`config.mk`:
```
export PLATFORM = ihp-sg13g2
export DESIGN_NAME = slave_bus_arbiter
export DESIGN_NICKNAME = d
export VERILOG_FILES = /design/src/rtl/slave_bus_arbiter_pkg.sv /design/src/rtl/rr_priority_picker.sv /design/src/rtl/slave_bus_arbiter.sv
export SDC_FILE = /design/constraint.sdc
export NUM_CORES = 1
export LEC_CHECK = 0
export BUFFER_PORTS_ARGS = -buffer_cell sg13g2_buf_4
export CAP_MARGIN = 20
export CORE_AREA = 24 24 87 90
export DETAILED_ROUTE_END_ITERATION = 12
export DIE_AREA = 0 0 111 114
export PLACE_DENSITY = 0.8
export SETUP_SLACK_MARGIN = 0.4
export SLEW_MARGIN = 25
export SYNTH_ARGS = -nofsm -noshare
export SYNTH_HDL_FRONTEND = slang
export SYNTH_HIERARCHICAL = 1
export SYNTH_SLANG_ARGS = --single-unit
export TNS_END_PERCENT = 10
```
`constraint.sdc`:
```
create_clock -name clk -period 2 [get_ports clk]
set_input_delay 0.4 -clock clk [delete_from_list [all_inputs] [get_ports clk]]
set_output_delay 0.4 -clock clk [all_outputs]
set_load 0.02 [all_outputs]
```
`src/rtl/slave_bus_arbiter_pkg.sv`:
```
// slave_bus_arbiter_pkg: FSM encoding, turnaround/gap timing and defaults shared by the arbiter files.
package slave_bus_arbiter_pkg;
  typedef enum logic [1:0] {ST_IDLE, ST_SETTLE, ST_XFER, ST_GAP} state_e;
  localparam int SETTLE_CYCLES = 1;
  localparam int GAP_CYCLES = 1;
  localparam int TMR_W = 2;
  localparam int SRC_W = 3;
  localparam int DEFAULT_MAX_FRAME = 255;
endpackage

```
`src/rtl/rr_priority_picker.sv`:
```
// rr_priority_picker: round-robin pick of the first pending request after index last_i.
module rr_priority_picker
  import slave_bus_arbiter_pkg::*;
#(
  parameter int N = 4
) (
  input  logic [N-1:0]     req_i,
  input  logic [SRC_W-1:0] last_i,
  output logic [N-1:0]     onehot_o,
  output logic [SRC_W-1:0] idx_o,
  output logic             any_o
);
  localparam logic [N-1:0] ONE = {{(N-1){1'b0}}, 1'b1};
  logic [SRC_W-1:0] c;
  logic [N-1:0]     rot;
  assign any_o = |req_i;
  // Scan from lowest to highest priority so the last hit is the winner.
  always_comb begin
    onehot_o = '0;
    idx_o = '0;
    c = '0;
    rot = '0;
    for (int k = N; k >= 1; k--) begin
      c = SRC_W'((int'(last_i) + k) % N);
      rot = req_i >> c;
      if (rot[0]) begin
        onehot_o = ONE << c;
        idx_o = c;
      end
    end
  end
endmodule

```
`src/rtl/slave_bus_arbiter.sv`:
```
// slave_bus_arbiter: round-robin slave bus arbiter forwarding the granted requester's bytes downstream.
// Optional per-frame byte watchdog enabled with SL_ARB_WATCHDOG_EN.
module slave_bus_arbiter
  import slave_bus_arbiter_pkg::*;
#(
  parameter int NUM_REQ   = 4,
  parameter int MAX_FRAME = DEFAULT_MAX_FRAME
) (
  input  logic               clk,
  input  logic               rst,
  input  logic [NUM_REQ-1:0] sl_arb_request,
  output logic [NUM_REQ-1:0] sl_arb_grant,
  input  logic [7:0]         sl_data,
  output logic               sl_data_latch,
  input  logic               out_ready,
  output logic [7:0]         out_data,
  output logic               out_data_valid,
  output logic               out_frame_valid,
  output logic [SRC_W-1:0]   out_src,
  output logic               err_timeout
);
  state_e             state_q, state_d;
  logic [NUM_REQ-1:0] grant_q, grant_d;
  logic [SRC_W-1:0]   src_q, src_d, last_q, last_d;
  logic [TMR_W-1:0]   tmr_q, tmr_d;
  logic [7:0]         data_q;
  logic               valid_q;
  logic [NUM_REQ-1:0] pick_oh;
  logic [SRC_W-1:0]   pick_idx;
  logic               pick_any;
  logic               req_win;
  logic               abort;
  rr_priority_picker #(.N(NUM_REQ)) u_pick (
    .req_i    (sl_arb_request),
    .last_i   (last_q),
    .onehot_o (pick_oh),
    .idx_o    (pick_idx),
    .any_o    (pick_any)
  );
  // Grant is one-hot while a frame is open, so masking picks the winner's request.
  assign req_win         = |(sl_arb_request & grant_q);
  assign sl_data_latch   = rst && (state_q == ST_XFER) && out_ready && req_win;
  assign sl_arb_grant    = grant_q;
  assign out_data        = data_q;
  assign out_data_valid  = valid_q;
  assign out_frame_valid = (state_q == ST_SETTLE) || (state_q == ST_XFER);
  assign out_src         = src_q;
  always_comb begin
    state_d = state_q;
    grant_d = grant_q;
    src_d = src_q;
    last_d = last_q;
    tmr_d = (tmr_q != '0) ? tmr_q - TMR_W'(1) : tmr_q;
    case (state_q)
      ST_IDLE: if (pick_any) begin
        state_d = ST_SETTLE;
        grant_d = pick_oh;
        src_d = pick_idx;
        last_d = pick_idx;
        tmr_d = TMR_W'(SETTLE_CYCLES - 1);
      end
      ST_SETTLE: state_d = (tmr_q == '0) ? ST_XFER : ST_SETTLE;
      ST_XFER: if (!req_win || abort) begin
        state_d = ST_GAP;
        grant_d = '0;
        tmr_d = TMR_W'(GAP_CYCLES - 1);
      end
      ST_GAP: state_d = (tmr_q == '0) ? ST_IDLE : ST_GAP;
      default: state_d = ST_IDLE;
    endcase
  end
  always_ff @(posedge clk or negedge rst) begin
    if (!rst) begin
      state_q <= ST_IDLE;
      grant_q <= '0;
      src_q <= '0;
      last_q <= SRC_W'(NUM_REQ - 1);
      tmr_q <= '0;
      data_q <= '0;
      valid_q <= 1'b0;
    end else begin
      state_q <= state_d;
      grant_q <= grant_d;
      src_q <= src_d;
      last_q <= last_d;
      tmr_q <= tmr_d;
      data_q <= sl_data_latch ? sl_data : data_q;
      valid_q <= sl_data_latch;
    end
  end
`ifdef SL_ARB_WATCHDOG_EN
  localparam int CNT_W = $clog2(MAX_FRAME + 1);
  logic [CNT_W-1:0] cnt_q;
  logic             err_q;
  assign abort       = sl_data_latch && (cnt_q == CNT_W'(MAX_FRAME - 1));
  assign err_timeout = err_q;
  // Counter restarts while idle, so each granted frame starts from zero.
  always_ff @(posedge clk or negedge rst) begin
    if (!rst) begin
      cnt_q <= '0;
      err_q <= 1'b0;
    end else begin
      cnt_q <= (state_q == ST_IDLE) ? '0 : cnt_q + CNT_W'(sl_data_latch);
      err_q <= abort;
    end
  end
`else
  assign abort       = 1'b0;
  assign err_timeout = 1'b0 && (MAX_FRAME > 0);
`endif
endmodule

```
==> impl_metrics.json, run 1 <==
{
  "synthMostInstantiatedCell": "dfrbpq_1",
  "rows": 16,
  "drv_fanout": 0,
  "status": "finished, final reports clean",
  "final_antenna_net_count": 0,
  "arrival_ps": 900,
  "combPwrFrac_pct": 37.6,
  "syn_inst": 115,
  "die_area_sq_um": 12700,
  "core_region_area_sq_um": 3800,
  "hp-start": "tmr_q[1]",
  "rrSetupSlack_ps": 940,
  "maxSlewViolCount": 0,
  "r2r_cells": 5,
  "switchingPower_mw": 0.491,
  "hold_class": "reg2reg",
  "port_buffers": 32,
  "worstMarginPinSlew_ps": 230,
  "r2r-start": "state_q[0]",
  "first_pass_iters": 4,
  "hpwl_um": 3240,
  "drv_cap": 0,
  "nFillCells": 182,
  "netlist_top_cells_count": "22 x dfrbpq_1, 13 x inv_1, 12 x o21ai_1",
  "die_x_um": 111,
  "vias_per_cell": 5.94,
  "power_density_nw_per_um2": 677,
  "grt_max_degree": 9,
  "period_needed_ps": 1300,
  "rsz0062_at_grt": "false",
  "fin_setup_tns_ps": 0,
  "clock_skew_ps": 6.13,
  "nNetsFinal": 169,
  "vias": 914,
  "fmaxAchievable_ghz": 0.768,
  "p_int_mw": 1.21,
  "syn_area_sq_um": 2030,
  "path_class": "reg2out",
  "drt_wl_total_um": 3900,
  "setup_violations": 0,
  "clockRootBuffer": "buf_2",
  "taps": 0,
  "critPathMaxFanout": 7,
  "clk_pin_slew_ps": 60,
  "overflow": 0,
  "seqCellArea_sq_um": 1080,
  "startpoint": "state_q[0]",
  "cp-start-kind": "register",
  "switching_share_pct": 28.9,
  "multi_input_area_sq_um": 767,
  "syn-num-nets": 130,
  "hold_buffers": 0,
  "synth_seq_cells": 22,
  "grt_pass1_vias": 926,
  "cts_buffer_depth": 2,
  "drc": 0,
  "avgSynthCellArea_sq_um": 17.7,
  "cp-end-kind": "primary output",
  "cts_setup_buffers": 0,
  "track_usage_pct": 4.50,
  "synthFlopType": "dfrbpq_1",
  "synth_top_area_share_pct": 53.0,
  "metal3RoutedLength_um": 1470,
  "hold-path-cell-count": 2,
  "antenna_cells": 0,
  "p_leak_nw": 99.5,
  "min_to": "tmr_q[1]",
  "period_share_pct": 65.1,
  "wl_metal2_um": 2320,
  "die_h_um": 114,
  "ys_seq_area_share_pct": 53.0,
  "clock_latency_ps": 190,
  "cts-htree-levels": 2,
  "yosys.area.top_type": "dfrbpq_1",
  "yosysWarningCount": 4,
  "wl_per_cell_um": 25.3,
  "hold_violations": 0,
  "synth_cell_types": 24,
  "cts_resized": 0,
  "power_frac_seq_pct": 54.1,
  "rr_endpoint": "out_data[1]",
  "gp_congestion": 0.495,
  "drt_iter0_markers": 71,
  "ios": 34,
  "timing.hold.ws_ps": 293,
  "cp.required_ps": 1600,
  "drive_above_1_share_pct": 26.0,
  "cts_made_buffers": 5,
  "wl_metal4_um": 115,
  "report.power.total_mw": 1.70,
  "clock-sinks": 22,
  "grt_pass1_wl_um": 6180,
  "ir_drop_uv": 5880,
  "initial_core_util_pct": 53.4,
  "clkPwrFrac_pct": 8.3,
  "antenna_found_initial": 0,
  "max_slew_margin_pct": 90.8,
  "cts_tree": "done",
  "synthToLayoutAreaGrowth_pct": 23.7,
  "ys_top_cells_by_area": "dfrbpq_1 53%, mux2_1 9.8%, o21ai_1 5.4%, a21oi_1 4.5%, a22oi_1 3.7%"
}
[state kept, by name, indices dropped and copies added (netlist names)]
name and count:
state_q 2, sl_arb_grant 4, out_data_valid 1, out_data 8, tmr_q 2, out_src 3
last_q 2
[power groups by stage]
stage | clock network, mW | registers (mW) | logic [mW]
5_1_grt | 0.161 | 0.942 | 0.704
3_3_place_gp | 0 | 0.929 | 0.633
6_report | 0.141 | 0.920 | 0.639
4_1_cts | 0.146 | 0.924 | 0.649
3_5_place_dp | 0 | 0.938 | 0.642
2_1_floorplan | 0 | 0.978 | 0.342
[cells in the final DEF, fill, tap and decap left out, types with 2 or more instances in the layout]
| master | netlist | layout |
|---|---|---|
| buf_4 | 1 | 32 |
| dfrbpq_1 | 22 | 22 |
| inv_1 | 13 | 15 |
| o21ai_1 | 12 | 12 |
| mux2_1 | 11 | 11 |
| a21oi_1 | 10 | 10 |
| nor2_1 | 8 | 8 |
| a22oi_1 | 7 | 7 |
| buf_1 | 3 | 6 |
| nand2_1 | 5 | 5 |
| buf_2 | 0 | 5 |
| nand2b_1 | 4 | 4 |
| xor2_1 | 2 | 2 |
| and2_1 | 2 | 2 |
| nor3_1 | 2 | 2 |
| tielo | 2 | 2 |
| nor2b_1 | 2 | 2 |
[critical path: stages, from the launching register on]
cell      delay (ps)
dfrbpq_1         300
inv_8             50
nand4_1           80
a21o_1           140
inv_1             40
buf_4            100
[layer usage]
layer / track usage, % / up-vias / share of wire [%]
Metal5: 0 / - / 0
Metal2: 12.5 / 410 / 59
Metal4: 0 / 0 / 3.0
Metal1: - / 477 / -
Metal3: 6.34 / 27 / 38
[metrics by stage]
step / instance area (sq um) / utilization (%) / std cells / setup slack, ps
after floorplan: 2030 / - / 115 / 800
after global placement: 2460 / 64.6 / 147 / 698
after detailed placement: 2460 / 64.6 / 147 / 680
after CTS: 2510 / 66.1 / 154 / 685
after global routing: 2510 / 66.1 / 154 / 604
final: 2510 / 66.1 / 154 / 698
[layout make-up]
cell class / count / area share (%)
sequential: 22 / 42.9
multi-input combinational: 71 / 30.5
timing repair buffer: 38 / 20.2
inverter: 14 / 3.54
clock buffer: 5 / 1.81
tie: 2 / 0.578
clock inverter: 2 / 0.433
[kinds of logic (layout without fill, tap and decap cells)]
logic type / after synthesis / in the layout / share of synthesized area [%]
buf+inv: 20 / 59 / 8.48
flops: 22 / 22 / 53.0
compound gates: 31 / 31 / 14.9
mux: 12 / 12 / 10.8
other cells: 2 / 2 / 0.714
xor+xnor: 2 / 2 / 1.43
simple gates: 26 / 26 / 10.6
[worst max path at each step]
stage,end,slack [ps],cells past startpoint
floorplan,sl_data_latch,800,4
global placement,out_data[4],700,5
detailed placement,out_src[0],680,7
CTS,sl_data_latch,680,5
global route,sl_data_latch,600,5
finish,sl_data_latch,700,5
(Power assumes the default switching activity.)
==> inputs of run 2 (changes only) <==
CORE_AREA = not set   (was 24 24 87 90)
CORE_MARGIN = 24   (was not set)
CORE_UTILIZATION = 52   (was not set)
DIE_AREA = not set   (was 0 0 111 114)
clock period = 1.28 ns   (was 2 ns; I/O delays follow)
==> run 2 against run 1 <==
  * Clock power up 62%
  * Final cell count up 3.2%
  * Power up 61%
  * Design area up 3.0%
  * Flip-flop and latch count unchanged
  * Clock skew up 8.0 ps
  * Sequential share of layout area down 0.88 points
  * Die area down 3.5%
  * Worst hold slack worse by 51 ps
  * Register-to-register slack worse by 720 ps
  * Highest routed layer unchanged
==> impl_metrics.json, run 2 (same netlist as run 1, synthesis figures left out) <==
{
  "die_h_um": 111,
  "setup_violations": 0,
  "initial_core_util_pct": 57.4,
  "clock-sinks": 22,
  "ir_drop_uv": 4380,
  "fin_setup_tns_ps": 0,
  "drt_wl_total_um": 4220,
  "max_slew_margin_pct": 91.7,
  "track_usage_pct": 5.21,
  "final_antenna_net_count": 0,
  "wl_per_cell_um": 26.5,
  "nNetsFinal": 174,
  "period_needed_ps": 1090,
  "cp-start-kind": "register",
  "p_leak_nw": 82.9,
  "drv_cap": 0,
  "rows": 15,
  "clk_pin_slew_ps": 60,
  "grt_max_degree": 9,
  "place_ws_ps": 139,
  "drive_above_1_share_pct": 32.1,
  "synthToLayoutAreaGrowth_pct": 27.3,
  "cp.required_ps": 1020,
  "critPathBufInv": 3,
  "hpwl_um": 3330,
  "maxSlewViolCount": 0,
  "crit_family": "flip-flops",
  "cts_made_buffers": 5,
  "critPathMaxFanout": 2,
  "die_x_um": 111,
  "cp-end-kind": "primary output",
  "status": "finished, final reports clean",
  "period_share_pct": 84.9,
  "vias": 939,
  "cp_cell_sequence": "inv_8 > nand4_1 > a21o_2 > inv_4 > buf_8",
  "vias_per_cell": 5.91,
  "antenna_cells": 0,
  "overflow": 0,
  "power_density_nw_per_um2": 1060,
  "nFillCells": 147,
  "worst_slack_ps": 194,
  "report.power.total_mw": 2.74,
  "clockRootBuffer": "buf_2",
  "cts_tree": "done",
  "hold_violations": 0,
  "r2r-start": "sl_arb_grant[2]",
  "clock_latency_ps": 200,
  "ios": 34,
  "cpPeakStageDelay_ps": 230,
  "drv_fanout": 0,
  "startpoint": "state_q[0]",
  "port_buffers": 32,
  "worstMarginPinSlew_ps": 209,
  "taps": 0,
  "rsz0062_at_grt": "true",
  "drc": 0,
  "arrival_ps": 830,
  "final_common_cell": "buf_4",
  "clock_skew_ps": 14.2,
  "drt_iter0_markers": 128,
  "first_pass_iters": 4,
  "cts_buffer_depth": 2,
  "gp_congestion": 0.501,
  "cts-htree-levels": 2,
  "hold_buffers": 0,
  "largest_reg_flops": 8,
  "core_region_area_sq_um": 3540,
  "grt_pass1_wl_um": 6930,
  "fmaxAchievable_ghz": 0.921,
  "die_area_sq_um": 12200,
  "grt_pass1_vias": 977,
  "antenna_found_initial": 0,
  "hp-start": "sl_data[7]",
  "rrSetupSlack_ps": 220,
  "hold_class": "in2reg",
  "layout_common_cells": "32 x buf_4, 17 x dfrbpq_1, 14 x inv_1, 12 x o21ai_1, 11 x mux2_1",
  "crit_slowest_cell": "dfrbpq_2",
  "path_class": "reg2out",
  "timing.hold.ws_ps": 242
}
## run 2: layer usage
metal	part of all wire, %	vias to the layer above	wire length (um)	GRT usage [%]
Metal5	0	-	0	0
Metal3	39	34	1640	7.30
Metal2	59	414	2480	14.4
Metal1	-	491	-	-
Metal4	2.4	0	100	0
## run 2: area by class of cell
class	count	area (sq um)	area share, %
Multi-Input combinational cell	71	769	29.7
Inverter	14	94.3	3.65
Clock inverter	2	10.9	0.421
Tie cell	2	14.5	0.561
Sequential cell	22	1090	42.0
Clock buffer	5	45.4	1.75
Timing Repair Buffer	43	566	21.9
## run 2: repair_timing
item | in CTS | in global routing
endpoints found under the setup margin | 17 | 21
gates resized for setup | 6 | 2
pin swaps | 0 | 0
setup buffers | 4 | 1
## run 2: report_power, final
part	switching, mW	internal [mW]
clock	0.146	0.0829
combinational	0.536	0.542
sequential	0.126	1.31
total	0.808	1.94
## run 2: path summary, 6_finish.rpt
kind | endpoint | cells past startpoint
max | sl_data_latch | 5
max reg2reg | out_data[3] | 5
max in group asynchronous | out_src[2] | 3
min | out_data[7] | 2
min in group asynchronous | sl_arb_grant[3] | 1
min reg2reg | tmr_q[1] | 2
## run 2: per-stage QoR
step	util (%)	std cells	instance area (sq um)
after floorplan	-	115	2040
after global placement	69.7	147	2470
after detailed placement	69.7	147	2470
after CTS	72.7	158	2570
after global routing	73.1	159	2590
final	73.1	159	2590
## run 2: worst reg2reg max path, stage delays in order (launching register included)
cell	delay, ps
dfrbpq_2	220
a22oi_1	120
a21o_2	170
buf_2	130
buf_2	130
mux2_1	170
